The PDK used here is IHP SG13G2 with a modified .lib file: the timing, capacitance and power values were changed, while the .lef, .gds and wire RC files are unchanged. All results below are for the modified .lib, and differ from what the original PDK gives.

==> config.mk <==
export PLATFORM = ihp-sg13g2
export DESIGN_NAME = d_jb_predict_ctrl
export DESIGN_NICKNAME = d
export VERILOG_FILES = /design/src/rtl/d_jb_pkg.sv /design/src/rtl/d_jb_predict_ctrl_bht.sv /design/src/rtl/d_jb_predict_ctrl.sv
export SDC_FILE = /design/constraint.sdc
export NUM_CORES = 1
export LEC_CHECK = 0
export ABC_AREA = 1
export BUFFER_PORTS_ARGS = -buffer_cell sg13g2_buf_2
export CORE_AREA = 20 20 228 231
export DETAILED_ROUTE_END_ITERATION = 10
export DIE_AREA = 0 0 248 251
export LIB_FILES = /design/modified/sg13g2_stdcell_typ_1p20V_25C.lib
export PLACE_DENSITY = 0.84
export SYNTH_ARGS = -nofsm -noshare
export SYNTH_HDL_FRONTEND = slang
export SYNTH_HIERARCHICAL = 1
export SYNTH_SLANG_ARGS = --single-unit
==> constraint.sdc <==
create_clock -name i_clk -period 3.3 [get_ports i_clk]
set_clock_uncertainty 0.15 [all_clocks]
set_input_delay 0.66 -clock i_clk [delete_from_list [all_inputs] [get_ports i_clk]]
set_output_delay 0.66 -clock i_clk [all_outputs]
set_load 0.02 [all_outputs]
==> src/rtl/d_jb_pkg.sv <==
// Shared encodings for the decode-stage jump/branch predictor: MIPS opcodes,
// control output encodings and the resolution FSM states.
package d_jb_pkg;

    localparam logic [5:0] OP_RTYPE  = 6'b000000;
    localparam logic [5:0] OP_REGIMM = 6'b000001;
    localparam logic [5:0] OP_J      = 6'b000010;
    localparam logic [5:0] OP_JAL    = 6'b000011;
    localparam logic [5:0] OP_BEQ    = 6'b000100;
    localparam logic [5:0] OP_BNE    = 6'b000101;
    localparam logic [5:0] OP_BLEZ   = 6'b000110;
    localparam logic [5:0] OP_BGTZ   = 6'b000111;
    localparam logic [5:0] FN_JR     = 6'b001000;

    typedef enum logic [2:0] {
        BOP_NONE = 3'b000,
        BOP_BEQ  = 3'b001,
        BOP_BNE  = 3'b010,
        BOP_BLEZ = 3'b011,
        BOP_BGTZ = 3'b100,
        BOP_BLTZ = 3'b101,
        BOP_BGEZ = 3'b110
    } bop_e;

    typedef enum logic [1:0] {
        JMP_NONE = 2'b00,
        JMP_J    = 2'b01,
        JMP_JR   = 2'b10
    } jump_e;

    typedef enum logic [1:0] {
        IDLE     = 2'b00,
        PENDING  = 2'b01,
        REDIRECT = 2'b10
    } state_e;

endpackage

==> src/rtl/d_jb_predict_ctrl_bht.sv <==
// Table of saturating direction counters: combinational lookup, one
// synchronous train port, every entry reset to weakly not-taken.
module d_jb_bht #(
    parameter int DEPTH = 64,
    parameter int CTR_W = 2,
    parameter int IDX_W = $clog2(DEPTH)
) (
    input  logic             i_clk,
    input  logic             i_rst,
    input  logic [IDX_W-1:0] i_rd_idx,
    output logic [CTR_W-1:0] o_rd_ctr,
    input  logic             i_upd_en,
    input  logic [IDX_W-1:0] i_upd_idx,
    input  logic             i_upd_taken
);

    localparam logic [CTR_W-1:0] CTR_INIT = CTR_W'((1 << (CTR_W - 1)) - 1);
    localparam logic [CTR_W-1:0] CTR_MAX  = '1;

    logic [DEPTH-1:0][CTR_W-1:0] ctr_q, ctr_d;
    logic [CTR_W-1:0]            cur;

    // Lookup sees the pre-update value when the same entry is trained.
    assign o_rd_ctr = ctr_q[i_rd_idx];

    always_comb begin
        ctr_d = ctr_q;
        cur   = ctr_q[i_upd_idx];
        if (i_upd_en) begin
            if (i_upd_taken && cur != CTR_MAX)
                ctr_d[i_upd_idx] = cur + 1'b1;
            else if (!i_upd_taken && cur != '0)
                ctr_d[i_upd_idx] = cur - 1'b1;
        end
    end

    always_ff @(posedge i_clk or posedge i_rst) begin
        if (i_rst) ctr_q <= {DEPTH{CTR_INIT}};
        else       ctr_q <= ctr_d;
    end

endmodule

==> src/rtl/d_jb_predict_ctrl.sv <==
// Decode-stage jump/branch control: decoder, target adder, direction predictor
// and the single-outstanding-branch resolution FSM with mispredict redirect.
module d_jb_predict_ctrl
    import d_jb_pkg::*;
#(
    parameter int PC_W      = 32,
    parameter int BHT_DEPTH = 64,
    parameter int CTR_W     = 2,
    parameter int CNT_W     = 16,
    parameter int EXT_BR    = 1
) (
    input  logic             i_clk,
    input  logic             i_rst,
    input  logic [5:0]       i_con_instru,
    input  logic [5:0]       i_con_func,
    input  logic             i_con_rt,
    input  logic             i_dec_valid,
    input  logic             i_stall,
    input  logic [PC_W-1:0]  i_pc,
    input  logic [15:0]      i_imm16,
    input  logic             i_res_valid,
    input  logic             i_res_taken,
    output logic [1:0]       o_con_jump,
    output logic [2:0]       o_con_bop,
    output logic             o_con_aluPC4,
    output logic             o_pred_taken,
    output logic [PC_W-1:0]  o_pred_target,
    output logic             o_stall_req,
    output logic             o_flush,
    output logic [PC_W-1:0]  o_redirect_pc,
    output logic [CNT_W-1:0] o_mispred_cnt
);

    localparam int IDX_W = $clog2(BHT_DEPTH);

    jump_e            jump;
    bop_e             bop;
    logic             is_cond;
    logic [IDX_W-1:0] rd_idx;
    logic [CTR_W-1:0] rd_ctr;
    logic             pred_raw;
    logic [PC_W-1:0]  pc4, br_off;
    logic             upd_en;

    state_e           state_q, state_d;
    logic [IDX_W-1:0] idx_q, idx_d;
    logic             pred_q, pred_d;
    logic [PC_W-1:0]  fallback_q, fallback_d;
    logic [CNT_W-1:0] mispred_cnt_q, mispred_cnt_d;

    always_comb begin
        jump         = JMP_NONE;
        bop          = BOP_NONE;
        o_con_aluPC4 = 1'b0;
        case (i_con_instru)
            OP_RTYPE:  if (i_con_func == FN_JR) jump = JMP_JR;
            OP_J:      jump = JMP_J;
            OP_JAL: begin
                jump         = JMP_J;
                o_con_aluPC4 = 1'b1;
            end
            OP_BEQ:    bop = BOP_BEQ;
            OP_BNE:    bop = BOP_BNE;
            OP_BLEZ:   if (EXT_BR != 0) bop = BOP_BLEZ;
            OP_BGTZ:   if (EXT_BR != 0) bop = BOP_BGTZ;
            OP_REGIMM: if (EXT_BR != 0) bop = i_con_rt ? BOP_BGEZ : BOP_BLTZ;
            default: ;
        endcase
    end

    assign o_con_jump    = jump;
    assign o_con_bop     = bop;
    assign is_cond       = (bop != BOP_NONE);
    assign rd_idx        = i_pc[IDX_W+1:2];
    assign pred_raw      = rd_ctr[CTR_W-1];
    assign pc4           = i_pc + PC_W'(4);
    assign br_off        = {{(PC_W-18){i_imm16[15]}}, i_imm16, 2'b00};
    assign o_pred_target = pc4 + br_off;
    assign o_mispred_cnt = mispred_cnt_q;

    d_jb_bht #(
        .DEPTH (BHT_DEPTH),
        .CTR_W (CTR_W),
        .IDX_W (IDX_W)
    ) u_bht (
        .i_clk       (i_clk),
        .i_rst       (i_rst),
        .i_rd_idx    (rd_idx),
        .o_rd_ctr    (rd_ctr),
        .i_upd_en    (upd_en),
        .i_upd_idx   (idx_q),
        .i_upd_taken (i_res_taken)
    );

    always_comb begin
        state_d       = state_q;
        idx_d         = idx_q;
        pred_d        = pred_q;
        fallback_d    = fallback_q;
        mispred_cnt_d = mispred_cnt_q;
        upd_en        = 1'b0;
        o_stall_req   = 1'b0;
        o_pred_taken  = pred_raw & is_cond;
        o_flush       = 1'b0;
        o_redirect_pc = '0;
        case (state_q)
            IDLE: begin
                if (i_dec_valid && is_cond && !i_stall) begin
                    state_d    = PENDING;
                    idx_d      = rd_idx;
                    pred_d     = pred_raw;
                    // Keep the path we did not predict, for use on mispredict.
                    fallback_d = pred_raw ? pc4 : o_pred_target;
                end
            end
            PENDING: begin
                o_stall_req = i_dec_valid & is_cond;
                if (i_res_valid) begin
                    upd_en = 1'b1;
                    if (i_res_taken == pred_q) begin
                        state_d = IDLE;
                    end else begin
                        state_d = REDIRECT;
                        if (mispred_cnt_q != '1) mispred_cnt_d = mispred_cnt_q + 1'b1;
                    end
                end
            end
            REDIRECT: begin
                o_flush       = 1'b1;
                o_redirect_pc = fallback_q;
                o_pred_taken  = 1'b0;
                state_d       = IDLE;
            end
            default: state_d = IDLE;
        endcase
    end

    always_ff @(posedge i_clk or posedge i_rst) begin
        if (i_rst) begin
            state_q       <= IDLE;
            idx_q         <= '0;
            pred_q        <= 1'b0;
            fallback_q    <= '0;
            mispred_cnt_q <= '0;
        end else begin
            state_q       <= state_d;
            idx_q         <= idx_d;
            pred_q        <= pred_d;
            fallback_q    <= fallback_d;
            mispred_cnt_q <= mispred_cnt_d;
        end
    end

endmodule

==> ihp-sg13g2_excerpts/config.mk <==
# Some lines of ihp-sg13g2/config.mk
# A value set with ?= is a default, which the design's own settings replace.
export DONT_USE_CELLS += \
sg13g2_lgcp_1 \
sg13g2_sighold \
sg13g2_slgcp_1 \
sg13g2_dfrbp_2
export CORE_MARGIN ?= 17.5
export PLACE_DENSITY ?= 0.65
export MIN_ROUTING_LAYER    ?= Metal2
export MAX_ROUTING_LAYER    ?= Metal5
==> ihp-sg13g2_excerpts/tech.lef <==
# Some lines of ihp-sg13g2/lef/sg13g2_tech.lef
LAYER Metal2
  TYPE ROUTING ;
  DIRECTION VERTICAL ;
  PITCH 0.48 ;
  WIDTH 0.20 ;
END Metal2
LAYER Metal3
  TYPE ROUTING ;
  DIRECTION HORIZONTAL ;
  PITCH 0.42 ;
  WIDTH 0.20 ;
END Metal3
LAYER Metal4
  TYPE ROUTING ;
  DIRECTION VERTICAL ;
  PITCH 0.48 ;
  WIDTH 0.20 ;
END Metal4
LAYER Metal5
  TYPE ROUTING ;
  DIRECTION HORIZONTAL ;
  PITCH 0.42 ;
  WIDTH 0.20 ;
END Metal5
# Some lines of ihp-sg13g2/lef/sg13g2_stdcell.lef
SITE CoreSite
  CLASS CORE ;
  SIZE 0.48 BY 3.78 ;
END CoreSite
==> ihp-sg13g2_excerpts/setRC.tcl <==
# Some lines of ihp-sg13g2/setRC.tcl
# kohm/um and pF/um, for estimates until the routed wires are extracted.
set_layer_rc -layer Metal2 -resistance 2.53519E-03 -capacitance 1.69121E-04
set_layer_rc -layer Metal3 -resistance 1.54329E-03 -capacitance 1.82832E-04
set_layer_rc -layer Metal4 -resistance 6.31424E-04 -capacitance 1.66454E-04
set_layer_rc -layer Metal5 -resistance 6.84051E-04 -capacitance 8.57431E-05
set_wire_rc -signal -resistance 2.07259E-03 -capacitance 1.73072E-04
set_wire_rc -clock -resistance 2.48603E-03 -capacitance 1.44812E-04
==> ihp-sg13g2_excerpts/modified/cells.lib <==
/* modified .lib (not the original values) */
/* Excerpt of the modified library that the flow read. Cells: for some kinds of gate, the type with
   the most instances after synthesis of run 1. Some cells of the worst setup path after synthesis
   of run 1 are included. Delay tables are given for some arcs of that path, cut to the rows and
   columns near its slews and loads. Further tables are examples, with their first few index points
   only. Everything else is left out. */
/* /design/modified/sg13g2_stdcell_typ_1p20V_25C.lib (modified) */
library (sg13g2_stdcell_typ_1p20V_25C) {
  delay_model : table_lookup;
  capacitive_load_unit (1,pf);
  leakage_power_unit : "1pW";
  time_unit : "1ns";
  voltage_unit : "1V";
  input_threshold_pct_fall : 50;
  input_threshold_pct_rise : 50;
  nom_voltage : 1.2;
  output_threshold_pct_fall : 50;
  output_threshold_pct_rise : 50;
  slew_lower_threshold_pct_fall : 20;
  slew_lower_threshold_pct_rise : 20;
  slew_upper_threshold_pct_fall : 80;
  slew_upper_threshold_pct_rise : 80;
  power_lut_template (POWER_7x7ds1) {
    variable_1 : input_transition_time;
    variable_2 : total_output_net_capacitance;
  }
  lu_table_template (TIMING_DELAY_7x7ds1) {
    variable_1 : input_net_transition;
    variable_2 : total_output_net_capacitance;
  }
  power_lut_template (passive_POWER_7x1ds1) {
    variable_1 : input_transition_time;
  }
  cell (sg13g2_a21oi_1) {
    area : 9.072;
    cell_leakage_power : 97.3055;
    pin (Y) {
      direction : "output";
      function : "!((A1*A2)+B1)";
      timing () {
        related_pin : "A1";
        timing_sense : negative_unate;
        timing_type : combinational;
        cell_rise (TIMING_DELAY_7x7ds1) {
          index_1 ("0.0186, 0.0966");
          index_2 ("0.001, 0.0234");
          values ( \
            "0.0328371, 0.125092", \
            "0.0508535, 0.147813" \
          );
        }
      }
    }
    pin (A1) {
      direction : "input";
      capacitance : 0.00247141;
    }
    pin (A2) {
      direction : "input";
      capacitance : 0.00250058;
    }
    pin (B1) {
      direction : "input";
      capacitance : 0.0023602;
    }
  }
  cell (sg13g2_and2_1) {
    area : 9.072;
    cell_leakage_power : 145.867;
    pin (X) {
      direction : "output";
      function : "(A*B)";
      timing () {
        related_pin : "A";
        timing_sense : positive_unate;
        timing_type : combinational;
        cell_rise (TIMING_DELAY_7x7ds1) {
          index_1 ("0.0186, 0.0966, 0.174");
          index_2 ("0.001, 0.0234, 0.039");
          values ( \
            "0.0709383, 0.144538, 0.1913", \
            "0.105381, 0.180022, 0.226703", \
            "0.127984, 0.203509, 0.250431" \
          );
        }
      }
    }
    pin (A) {
      direction : "input";
      capacitance : 0.0020849;
    }
    pin (B) {
      direction : "input";
      capacitance : 0.00207962;
    }
  }
  cell (sg13g2_buf_1) {
    area : 7.2576;
    cell_leakage_power : 115.833;
    pin (X) {
      direction : "output";
      function : "A";
    }
    pin (A) {
      direction : "input";
      capacitance : 0.00264817;
    }
  }
  cell (sg13g2_buf_4) {
    area : 14.5152;
    pin (X) {
      direction : "output";
      function : "A";
      timing () {
        related_pin : "A";
        timing_sense : positive_unate;
        timing_type : combinational;
        cell_fall (TIMING_DELAY_7x7ds1) {
          index_1 ("0.0186, 0.0966");
          index_2 ("0.001, 0.0936");
          values ( \
            "0.0505801, 0.102583", \
            "0.0808745, 0.133695" \
          );
        }
      }
    }
    pin (A) {
      direction : "input";
      capacitance : 0.00433152;
    }
  }
  cell (sg13g2_dfrbpq_1) {
    area : 48.9888;
    cell_leakage_power : 408.413;
    pin (Q) {
      direction : "output";
      function : "IQ";
      timing () {
        related_pin : "CLK";
        timing_sense : non_unate;
        timing_type : rising_edge;
        cell_rise (TIMING_DELAY_7x7ds1) {
          index_1 ("0.0186, 0.0966, 0.174");
          index_2 ("0.001, 0.0234");
          values ( \
            "0.107855, 0.152874", \
            "0.133779, 0.179194", \
            "0.151491, 0.196822" \
          );
        }
      }
    }
    pin (CLK) {
      direction : "input";
      capacitance : 0.00221574;
      internal_power () {
        rise_power (passive_POWER_7x1ds1) {
          index_1 ("0.0186, 0.0966");
          values ( \
            "0.00927931, 0.00895482" \
          );
        }
      }
    }
    pin (D) {
      direction : "input";
      capacitance : 0.0011357;
    }
    pin (RESET_B) {
      direction : "input";
      capacitance : 0.00406933;
    }
    ff (IQ,IQN) {
      clear : "RESET_B'";
      clocked_on : "CLK";
      next_state : "D";
    }
  }
  cell (sg13g2_inv_1) {
    area : 5.4432;
    cell_leakage_power : 56.0728;
    pin (Y) {
      direction : "output";
      function : "!(A)";
      timing () {
        related_pin : "A";
        timing_sense : negative_unate;
        timing_type : combinational;
        cell_fall (TIMING_DELAY_7x7ds1) {
          index_1 ("0.0186, 0.0966, 0.174");
          index_2 ("0.001, 0.0234");
          values ( \
            "0.0129245, 0.0468963", \
            "0.0257947, 0.0766025", \
            "0.0327644, 0.0987318" \
          );
        }
      }
    }
    pin (A) {
      direction : "input";
      capacitance : 0.00272408;
    }
  }
  cell (sg13g2_mux2_1) {
    area : 18.144;
    cell_leakage_power : 298.07;
    pin (X) {
      direction : "output";
      function : "(!S*A0)+(S*A1)";
      timing () {
        related_pin : "A0";
        timing_sense : positive_unate;
        timing_type : combinational;
        cell_rise (TIMING_DELAY_7x7ds1) {
          index_1 ("0.0186, 0.0966, 0.174");
          index_2 ("0.001, 0.0234");
          values ( \
            "0.0637652, 0.120764", \
            "0.0924288, 0.149696", \
            "0.111934, 0.169922" \
          );
        }
      }
    }
    pin (A0) {
      direction : "input";
      capacitance : 0.00255811;
    }
    pin (A1) {
      direction : "input";
      capacitance : 0.00265384;
    }
    pin (S) {
      direction : "input";
      capacitance : 0.00464629;
    }
  }
  cell (sg13g2_nand2_1) {
    area : 7.2576;
    cell_leakage_power : 77.1833;
    pin (Y) {
      direction : "output";
      function : "!(A*B)";
      timing () {
        related_pin : "B";
        timing_sense : negative_unate;
        timing_type : combinational;
        cell_rise (TIMING_DELAY_7x7ds1) {
          index_1 ("0.0186, 0.0966, 0.174");
          index_2 ("0.001, 0.0234, 0.039");
          values ( \
            "0.0161523, 0.0550446, 0.081457", \
            "0.0318643, 0.0814185, 0.108588", \
            "0.0402221, 0.102541, 0.132646" \
          );
        }
      }
      internal_power () {
        related_pin : "B";
        rise_power (POWER_7x7ds1) {
          index_1 ("0.0186, 0.0966, 0.174");
          index_2 ("0.001, 0.0234, 0.039");
          values ( \
            "0.00140025, 0.00150616, 0.00148844", \
            "0.00129074, 0.00140844, 0.00141217", \
            "0.00137425, 0.00136417, 0.00139081" \
          );
        }
      }
    }
    pin (A) {
      direction : "input";
      capacitance : 0.00265506;
    }
    pin (B) {
      direction : "input";
      capacitance : 0.00273987;
    }
  }
  cell (sg13g2_nor2_1) {
    area : 7.2576;
    cell_leakage_power : 90.3866;
    pin (Y) {
      direction : "output";
      function : "!(A+B)";
      internal_power () {
        related_pin : "B";
        rise_power (POWER_7x7ds1) {
          index_1 ("0.0186, 0.0966, 0.174");
          index_2 ("0.001, 0.0234, 0.039");
          values ( \
            "0.00111646, 0.00132528, 0.00132653", \
            "0.00107476, 0.00119868, 0.00121643", \
            "0.00115178, 0.00118762, 0.00119714" \
          );
        }
      }
    }
    pin (A) {
      direction : "input";
      capacitance : 0.00255417;
    }
    pin (B) {
      direction : "input";
      capacitance : 0.00245201;
    }
  }
  cell (sg13g2_nor2_2) {
    area : 10.8864;
    pin (Y) {
      direction : "output";
      function : "!(A+B)";
      timing () {
        related_pin : "B";
        timing_sense : negative_unate;
        timing_type : combinational;
        cell_rise (TIMING_DELAY_7x7ds1) {
          index_1 ("0.0186, 0.0966, 0.174, 0.3294");
          index_2 ("0.001, 0.0234, 0.039");
          values ( \
            "0.0217426, 0.069522, 0.101482", \
            "0.0361094, 0.0932694, 0.125947", \
            "0.0435022, 0.113129, 0.148697", \
            "0.0537547, 0.143498, 0.186681" \
          );
        }
      }
    }
    pin (A) {
      direction : "input";
      capacitance : 0.00487479;
    }
    pin (B) {
      direction : "input";
      capacitance : 0.00470763;
    }
  }
  cell (sg13g2_o21ai_1) {
    area : 9.072;
    cell_leakage_power : 88.648;
    pin (Y) {
      direction : "output";
      function : "!((A1+A2)*B1)";
      timing () {
        related_pin : "A1";
        timing_sense : negative_unate;
        timing_type : combinational;
        cell_rise (TIMING_DELAY_7x7ds1) {
          index_1 ("0.0186, 0.0966, 0.174");
          index_2 ("0.001, 0.0234, 0.039");
          values ( \
            "0.0668415, 0.223627, 0.330984", \
            "0.0953483, 0.256032, 0.363672", \
            "0.113884, 0.283765, 0.391799" \
          );
        }
      }
    }
    pin (A1) {
      direction : "input";
      capacitance : 0.00273096;
    }
    pin (A2) {
      direction : "input";
      capacitance : 0.00270589;
    }
    pin (B1) {
      direction : "input";
      capacitance : 0.0025998;
    }
  }
  cell (sg13g2_or3_1) {
    area : 12.7008;
    cell_leakage_power : 118.265;
    pin (X) {
      direction : "output";
      function : "(A+B+C)";
      timing () {
        related_pin : "A";
        timing_sense : positive_unate;
        timing_type : combinational;
        cell_rise (TIMING_DELAY_7x7ds1) {
          index_1 ("0.0186, 0.0966");
          index_2 ("0.001, 0.0234, 0.039");
          values ( \
            "0.0484173, 0.0991478, 0.13193", \
            "0.0790815, 0.130108, 0.16286" \
          );
        }
      }
    }
    pin (A) {
      direction : "input";
      capacitance : 0.00210133;
    }
    pin (B) {
      direction : "input";
      capacitance : 0.00204738;
    }
    pin (C) {
      direction : "input";
      capacitance : 0.00194649;
    }
  }
  cell (sg13g2_xnor2_1) {
    area : 14.5152;
    cell_leakage_power : 185.029;
    pin (Y) {
      direction : "output";
      function : "!(A^B)";
      timing () {
        related_pin : "B";
        timing_sense : non_unate;
        timing_type : combinational;
        cell_rise (TIMING_DELAY_7x7ds1) {
          index_1 ("0.0186, 0.0966");
          index_2 ("0.001, 0.0234, 0.039");
          values ( \
            "0.0428974, 0.163991, 0.245912", \
            "0.0686496, 0.196763, 0.278948" \
          );
        }
      }
    }
    pin (A) {
      direction : "input";
      capacitance : 0.00455365;
    }
    pin (B) {
      direction : "input";
      capacitance : 0.00412153;
    }
  }
}
# results with the modified .lib
=== The excerpt's cells in the synthesized netlist of run 1 ===
{| class="wikitable"
|+ Instances and area
! library cell !! number !! area (um2)
|-
| nand2_1 || 576 || 4,180.4
|-
| inv_1 || 187 || 1,017.9
|-
| dfrbpq_1 || 185 || 9,062.9
|-
| nor2_1 || 155 || 1,124.9
|-
| o21ai_1 || 94 || 852.8
|-
| a21oi_1 || 83 || 753.0
|-
| buf_1 || 53 || 384.7
|-
| xnor2_1 || 39 || 566.1
|-
| nor2_2 || 26 || 283.0
|-
| buf_4 || 21 || 304.8
|-
| mux2_1 || 6 || 108.9
|-
| and2_1 || 3 || 27.2
|-
| or3_1 || 1 || 12.7
|-
| types not in the excerpt (21) || 644 || 7,249.7
|-
| total || 2,073 || 25,928.9
|}

=== Cell delays on the worst setup path before layout of run 1 ===
No wires, ideal clock.

* Path kind: in2out
* Arrival at the input port: 0.6600 ns

{| class="wikitable"
|+ Arcs
! library cell !! pins !! edges !! input transition (ns) !! load capacitance (pF) !! arc delay (ns)
|-
| nand4_1 || D -> Y || rise -> fall || 0.0000 || 0.0124 || 0.1020
|-
| nor2_2 || B -> Y || fall -> rise || 0.1032 || 0.0054 || 0.0481
|-
| nand3_1 || A -> Y || rise -> fall || 0.0388 || 0.0042 || 0.0428
|-
| buf_4 || A -> X || fall -> fall || 0.0379 || 0.0151 || 0.0660
|-
| nor3_2 || C -> Y || fall -> rise || 0.0221 || 0.0150 || 0.0774
|-
| nand4_1 || A -> Y || rise -> fall || 0.0899 || 0.0118 || 0.1039
|-
| nor3_2 || C -> Y || fall -> rise || 0.1030 || 0.0095 || 0.0774
|-
| nand3_1 || A -> Y || rise -> fall || 0.0748 || 0.0042 || 0.0504
|-
| buf_4 || A -> X || fall -> fall || 0.0415 || 0.0163 || 0.0681
|-
| nor3_2 || C -> Y || fall -> rise || 0.0229 || 0.0137 || 0.0735
|-
| nand4_1 || A -> Y || rise -> fall || 0.0845 || 0.0072 || 0.0796
|-
| nor2_2 || B -> Y || fall -> rise || 0.0749 || 0.0162 || 0.0691
|-
| nand4_1 || A -> Y || rise -> fall || 0.0637 || 0.0072 || 0.0750
|-
| nor2_2 || B -> Y || fall -> rise || 0.0735 || 0.0108 || 0.0556
|-
| nand3_1 || A -> Y || rise -> fall || 0.0494 || 0.0088 || 0.0629
|-
| nand2b_1 || A_N -> Y || fall -> fall || 0.0608 || 0.0041 || 0.0570
|-
| xnor2_1 || B -> Y || fall -> rise || 0.0246 || 0.0083 || 0.0846
|-
| inv_1 || A -> Y || rise -> fall || 0.0899 || 0.0026 || 0.0282
|-
| nand2_1 || A -> Y || fall -> rise || 0.0185 || 0.0052 || 0.0212
|-
| nand2_2 || A -> Y || rise -> fall || 0.0222 || 0.0053 || 0.0234
|-
| inv_1 || A -> Y || fall -> rise || 0.0178 || 0.0028 || 0.0167
|-
| nand3_1 || C -> Y || rise -> fall || 0.0128 || 0.0053 || 0.0495
|-
| nand2_1 || B -> Y || fall -> rise || 0.0421 || 0.0200 || 0.0566
|}

* Data arrival time: 2.0491 ns
* Data required time: 2.4900 ns
* Slack: 0.4409 ns

# results with the modified .lib
==> results of run 1 <==
-- path summary, 6_finish.rpt --
kind / startpoint / end / slack [ps] / cells past startpoint
worst max-delay path: i_pc[5] / o_pred_target[31] / 80 / 23
worst min-delay path: u_bht/ctr_q[14] / u_bht/ctr_q[14] / 30 / 2
worst max register to register: idx_q[2] / u_bht/ctr_q[91] / 1060 / 22
worst min register to register: u_bht/ctr_q[14] / u_bht/ctr_q[14] / 30 / 2
max in group asynchronous: i_rst / u_bht/ctr_q[95] / 1870 / 6
min in group asynchronous: i_rst / o_mispred_cnt[11] / 370 / 2
-- layer usage --
metal / GRT usage [%] / wire [um] / up-vias
Metal1: - / - / 6976
Metal2: 28.6 / 27500 / 6380
Metal3: 18.5 / 24700 / 708
Metal4: 0.790 / 4150 / 21
Metal5: 0.116 / 228 / -
-- worst reg2reg max path: cells and delay by family (launching register included) --
| kind | cells | stage delay [ps] |
|---|---|---|
| simple gates | 13 | 610 |
| buf+inv | 9 | 1240 |
| flops | 1 | 120 |
-- final cells by class --
type,instances,share of cell area (%)
multi-input combinational,1464,47.2
clock buffer,56,5.67
inverter,191,3.90
timing repair buffer,341,10.2
sequential,185,33.1
-- state kept, by name, summed over array words and instances (netlist names) --
| register | flops |
|---|---|
| fallback_q | 32 |
| idx_q | 6 |
| o_mispred_cnt | 16 |
| pred_q | 1 |
| state_q | 2 |
| u_bht/ctr_q | 128 |
-- where the power goes --
group | internal (uW) | total, uW | switching (uW)
Combinational | 272 | 1230 | 959
Sequential | 2730 | 2790 | 61.4
Clock | 877 | 1590 | 717
Total | 3880 | 5620 | 1740
-- per-stage QoR --
| stage | hold slack (ps) | instances | setup TNS, ps |
|---|---|---|---|
| floorplan | 18.0 | 1963 | 0 |
| global placement | 24.2 | 2166 | 0 |
| detailed placement | 26.4 | 2166 | 0 |
| CTS | 31.1 | 2222 | 0 |
| global route | 38.6 | 2237 | -142 |
| finish | 30.1 | 2237 | 0 |
-- what timing repair did --
| action | in CTS | in global routing |
|---|---|---|
| hold buffers | 0 | 0 |
| gates resized for setup | 0 | 6 |
| setup buffers | 0 | 15 |
| setup endpoints to repair | 0 | 4 |
==> impl_metrics.toml, run 1 <==
[sta]
setup_viol = 0
setup_slack_ps = 81.7
slew-limit-headroom_pct = 81.4
finalHoldViolCount = 0
post-route-period-util_pct = 97.5
fmax_mhz = 311
period_needed_ps = 3220
drv_slew = 0
drv_fanout = 1
worst_slew_pin_slew_ps = 465

[clock_network]
path_clk_slew_ps = 20
cts_root_buf = "buf_8"
ctsLongestPathBuffers = 3
clkLatencyLatePin_ps = 320
cts_tree = "built"
h-tree-depth = 5
numCtsBuffers = 49
cts_sinks = 185

[drt]
drt_wl_total_mm = 56.6
post_drt_wl_per_cell_um = 25.3
ant_nets = 0
drt_first_iter_violations = 976
viasPerCell = 6.30
dr.pass1.iters = 5
vias = 14100
remaining_drc_errors = 0

[grt]
grt_usage_pct = 11.7
grt_start_max_net_pins = 17
antenna_found_initial = 0
grt_overflow = 0
grt_pass1_vias = 13400
grt_first_pass_wirelength_mm = 86.7

[hold_path]
hold_path.class = "reg -> reg"

[yosys]
synth_warnings = 4
avgSynthCellArea_um2 = 12.7
synthCells = 1963
netlist_area_mm2 = 0.0250
synth.net_count = 2030

[place]
io_buffers = 155
preCtsSetupSlack_ps = 90.8
place_area_mm2 = 0.0257
place.gp.congestion = 0.582
hpwl_mm = 44.0

[power]
peakVddDrop_v = 0.00391
power_leakage_uw = 1.33
p_per_area_mw_per_mm2 = 205
power.total_uw = 5620

[cells_and_area]
final_util_pct = 63.5
fillers = 2312
n_antenna_cell = 0
final_nets = 2299
syn_to_final_growth_pct = 9.76
drive_above_1_share_pct = 15.1
layout.area.seq_mm2 = 0.00906
mostFrequentLayoutCells = "nand2_1, nand3_1, buf_1"
layout_commonest_cell = "nand2_1"
design_area_mm2 = 0.0274
multiInputGateArea_mm2 = 0.0129

[floorplanning]
die-area_mm2 = 0.0622
dieHeight_um = 251
start_util_pct = 57.8
design.core.area_mm2 = 0.0432
die_w_um = 248
nWellTaps = 0
top_level_ports = 156
placementRows = 55

[worst_setup_path]
arrival_ps = 2410
crit_buf_inv = 4
slowest_delay_ps = 140
required_ps = 2490
cp_max_fo = 5
crit_chain = "buf_2 -> nand4_1 -> nor2_2 -> nand3_1 -> nor3_2 -> nand4_1 -> nor3_2 -> nand3_1 -> nor3_2 -> nand4_1 -> nor2_2 -> nand4_1 -> nor2_2 -> nand3_1 -> nand2b_1 -> xnor2_1 -> inv_1 -> nand2_1 -> nand2_2 -> inv_1 -> nand3_1 -> nand2_1 -> buf_2"
critical_path_class = "in -> out"
critical_path.top_delay_family = "simple AND/OR/NAND/NOR gates"
end_kind = "output port"
startpoint_type = "primary input"
cp_slowest_cell = "nand3_1"

[status]
violations = "fanout limit"
status = "finished with violations"

[flow_run]
drv_cap = 0
Note: power is estimated with default switching activity, not from simulation.
==> run 2, diff against run 1 <==
--- a/config.mk
+++ b/config.mk
@@ -10,6 +10,7 @@
 export CORE_AREA = 20 20 228 231
 export DETAILED_ROUTE_END_ITERATION = 10
 export DIE_AREA = 0 0 248 251
+export GPL_TIMING_DRIVEN = 0
 export LIB_FILES = /design/modified/sg13g2_stdcell_typ_1p20V_25C.lib
 export PLACE_DENSITY = 0.84
 export SYNTH_ARGS = -nofsm -noshare
# results with the modified .lib
==> impl_metrics.toml, run 2 (synthesized netlist as in run 1, its figures left out) <==
[status]
status = "finished with violations"
violations = "fanout limit"

[drt]
dr.pass1.iters = 5
drt_first_iter_violations = 1296
remaining_drc_errors = 0
drt_wl_total_mm = 66.7
routedLengthmetal2_mm = 30.2
wl_metal4_mm = 6.50
post_drt_wl_per_cell_um = 28.8
viasPerCell = 6.47
vias = 15000
wl_metal3_mm = 29.6
ant_nets = 0

[clock_network]
cts_root_buf = "buf_8"
ctsLongestPathBuffers = 3
cts_tree = "built"
postCtsHoldBufs = 0
cts_sinks = 185
clkLatencyLatePin_ps = 310
numCtsBuffers = 49
path_clk_slew_ps = 20
h-tree-depth = 5

[worst_setup_path]
startpoint_type = "primary input"
r2r_cells = 23
arrival_ps = 2430
r2r-end = "u_bht/ctr_q[1]"
required_ps = 2490
critical_path_class = "in -> out"
end_kind = "output port"
reg2reg_from = "idx_q[0]"
cp_max_fo = 5
r2r_slack_ps = 810

[power]
intPower_uw = 4070
pwr-share-clk_pct = 26.7
power_leakage_uw = 1.24
switching_share_pct = 32.4
pwr-share-comb_pct = 27.0
p_seq_share_pct = 46.4
switchingPower_uw = 1950
p_per_area_mw_per_mm2 = 206
peakVddDrop_v = 0.0158

[cells_and_area]
layout_commonest_cell = "nand2_1"
drive_above_1_share_pct = 18.1
largest_register_ffs = 128
largest-register = "u_bht/ctr_q"
n_antenna_cell = 0
mostFrequentLayoutCells = "nand2_1, nand3_1, buf_1"
final_cell_count_no_fill = 2319
syn_to_final_growth_pct = 16.8
final_nets = 2381
final_util_pct = 67.5

[sta]
setup-tns-final_ps = 0
holdWs_ps = 30.7
drv_slew = 0
setup_slack_ps = 63.6
worst_slew_pin_slew_ps = 586
rsz0062_at_grt = "yes"
fmax_mhz = 309
post-route-period-util_pct = 98.1
drv_fanout = 1
finalHoldViolCount = 0
setup_viol = 0
slew-limit-headroom_pct = 76.6
period_needed_ps = 3240

[place]
preCtsSetupSlack_ps = -6.94
io_buffers = 154
place.gp.congestion = 0.599
dp_cells = 2243
hpwl_mm = 51.6

[floorplanning]
start_util_pct = 57.8
die-area_mm2 = 0.0622
top_level_ports = 156
dieHeight_um = 251
placementRows = 55
die_w_um = 248
nWellTaps = 0
design.core.area_mm2 = 0.0432

[grt]
grt_pass1_vias = 14000
grt_overflow = 0
grt_first_pass_wirelength_mm = 99.3
antenna_found_initial = 0
grt_start_max_net_pins = 17
grt_usage_pct = 13.8

[hold_path]
min_to = "u_bht/ctr_q[38]"
holdPathStages = 2
hp-start = "u_bht/ctr_q[38]"
hold_path.class = "reg -> reg"

[flow_run]
drv_cap = 0
-- run 2: cell count changes in the layout (fill, tap and decap cells not counted), moves of 10 or more --
| cell | before | now |
|---|---|---|
| buf_8 | 36 | 61 |
| buf_4 | 0 | 21 |
| buf_1 | 192 | 204 |
| buf_16 | 16 | 30 |
| buf_2 | 153 | 163 |
-- run 2: area by class of cell --
type,count,area [um2]
fillers,2185,14000
multi-input cells,1464,13000
flip-flops and latches,185,9060
repair buffers,300,2590
plain buffers,123,1920
clock buffers,56,1550
inverters,191,1070
-- run 2: what timing repair did --
| action | CTS | global route |
|---|---|---|
| pin swaps | 1 | 23 |
| setup buffers | 1 | 19 |
| gates cloned | 0 | 0 |
| endpoints found under the setup margin | 1 | 6 |
| gates resized for setup | 0 | 23 |
-- run 2: per-layer routing --
layer	global-route usage, %	up-vias	share of wire [%]
Metal5	0.0222	-	0.58
Metal4	1.27	63	9.7
Metal3	22.2	1018	44
Metal2	33.0	6763	45
Metal1	-	7149	-
-- run 2: stage by stage --
step                      instance area (um2)  total power (uW)
after floorplan                         25000              3740
after global routing                    29200              6230
after CTS                               28900              5950
final                                   29200              6020
after global placement                  26400              4210
after detailed placement                27300              4350
-- run 2: power by group through the flow --
stage	Clock, uW	Combinational (uW)	Sequential (uW)
after floorplan	0	946	2790
after global placement	0	1410	2810
after detailed placement	0	1540	2800
after CTS	1600	1560	2790
after global routing	1700	1730	2800
final	1610	1620	2790
-- run 2: critical path: stages --
cell and delay [ps]:
buf_8 40, nand4_1 120, nor2_2 60, nand3_1 50, buf_4 70, nor3_2 100, nand4_1 120, nor3_2 100
nand3_1 60, buf_4 70, nor3_2 90, nand4_1 110, nor2_2 80, nand4_1 100, nor2_2 80, nand3_1 80
xor2_1 140, nand2_1 60, nand2_1 30, inv_1 30, nand2_2 20, nand3_1 70, nand2_2 30, buf_8 60
-- run 2: how the worst max path moves through the flow --
stage                     slack, ps  startpoint  cells after the start           endpoint
after floorplan                 440     i_pc[5]                     23  o_pred_target[31]
after global placement           60     i_pc[2]                     23  o_pred_target[30]
after detailed placement         -7     i_pc[3]                     23  o_pred_target[30]
after CTS                        20     i_pc[3]                     23  o_pred_target[30]
after global routing            -80     i_pc[5]                     25  o_pred_target[31]
final                            60     i_pc[4]                     24  o_pred_target[31]
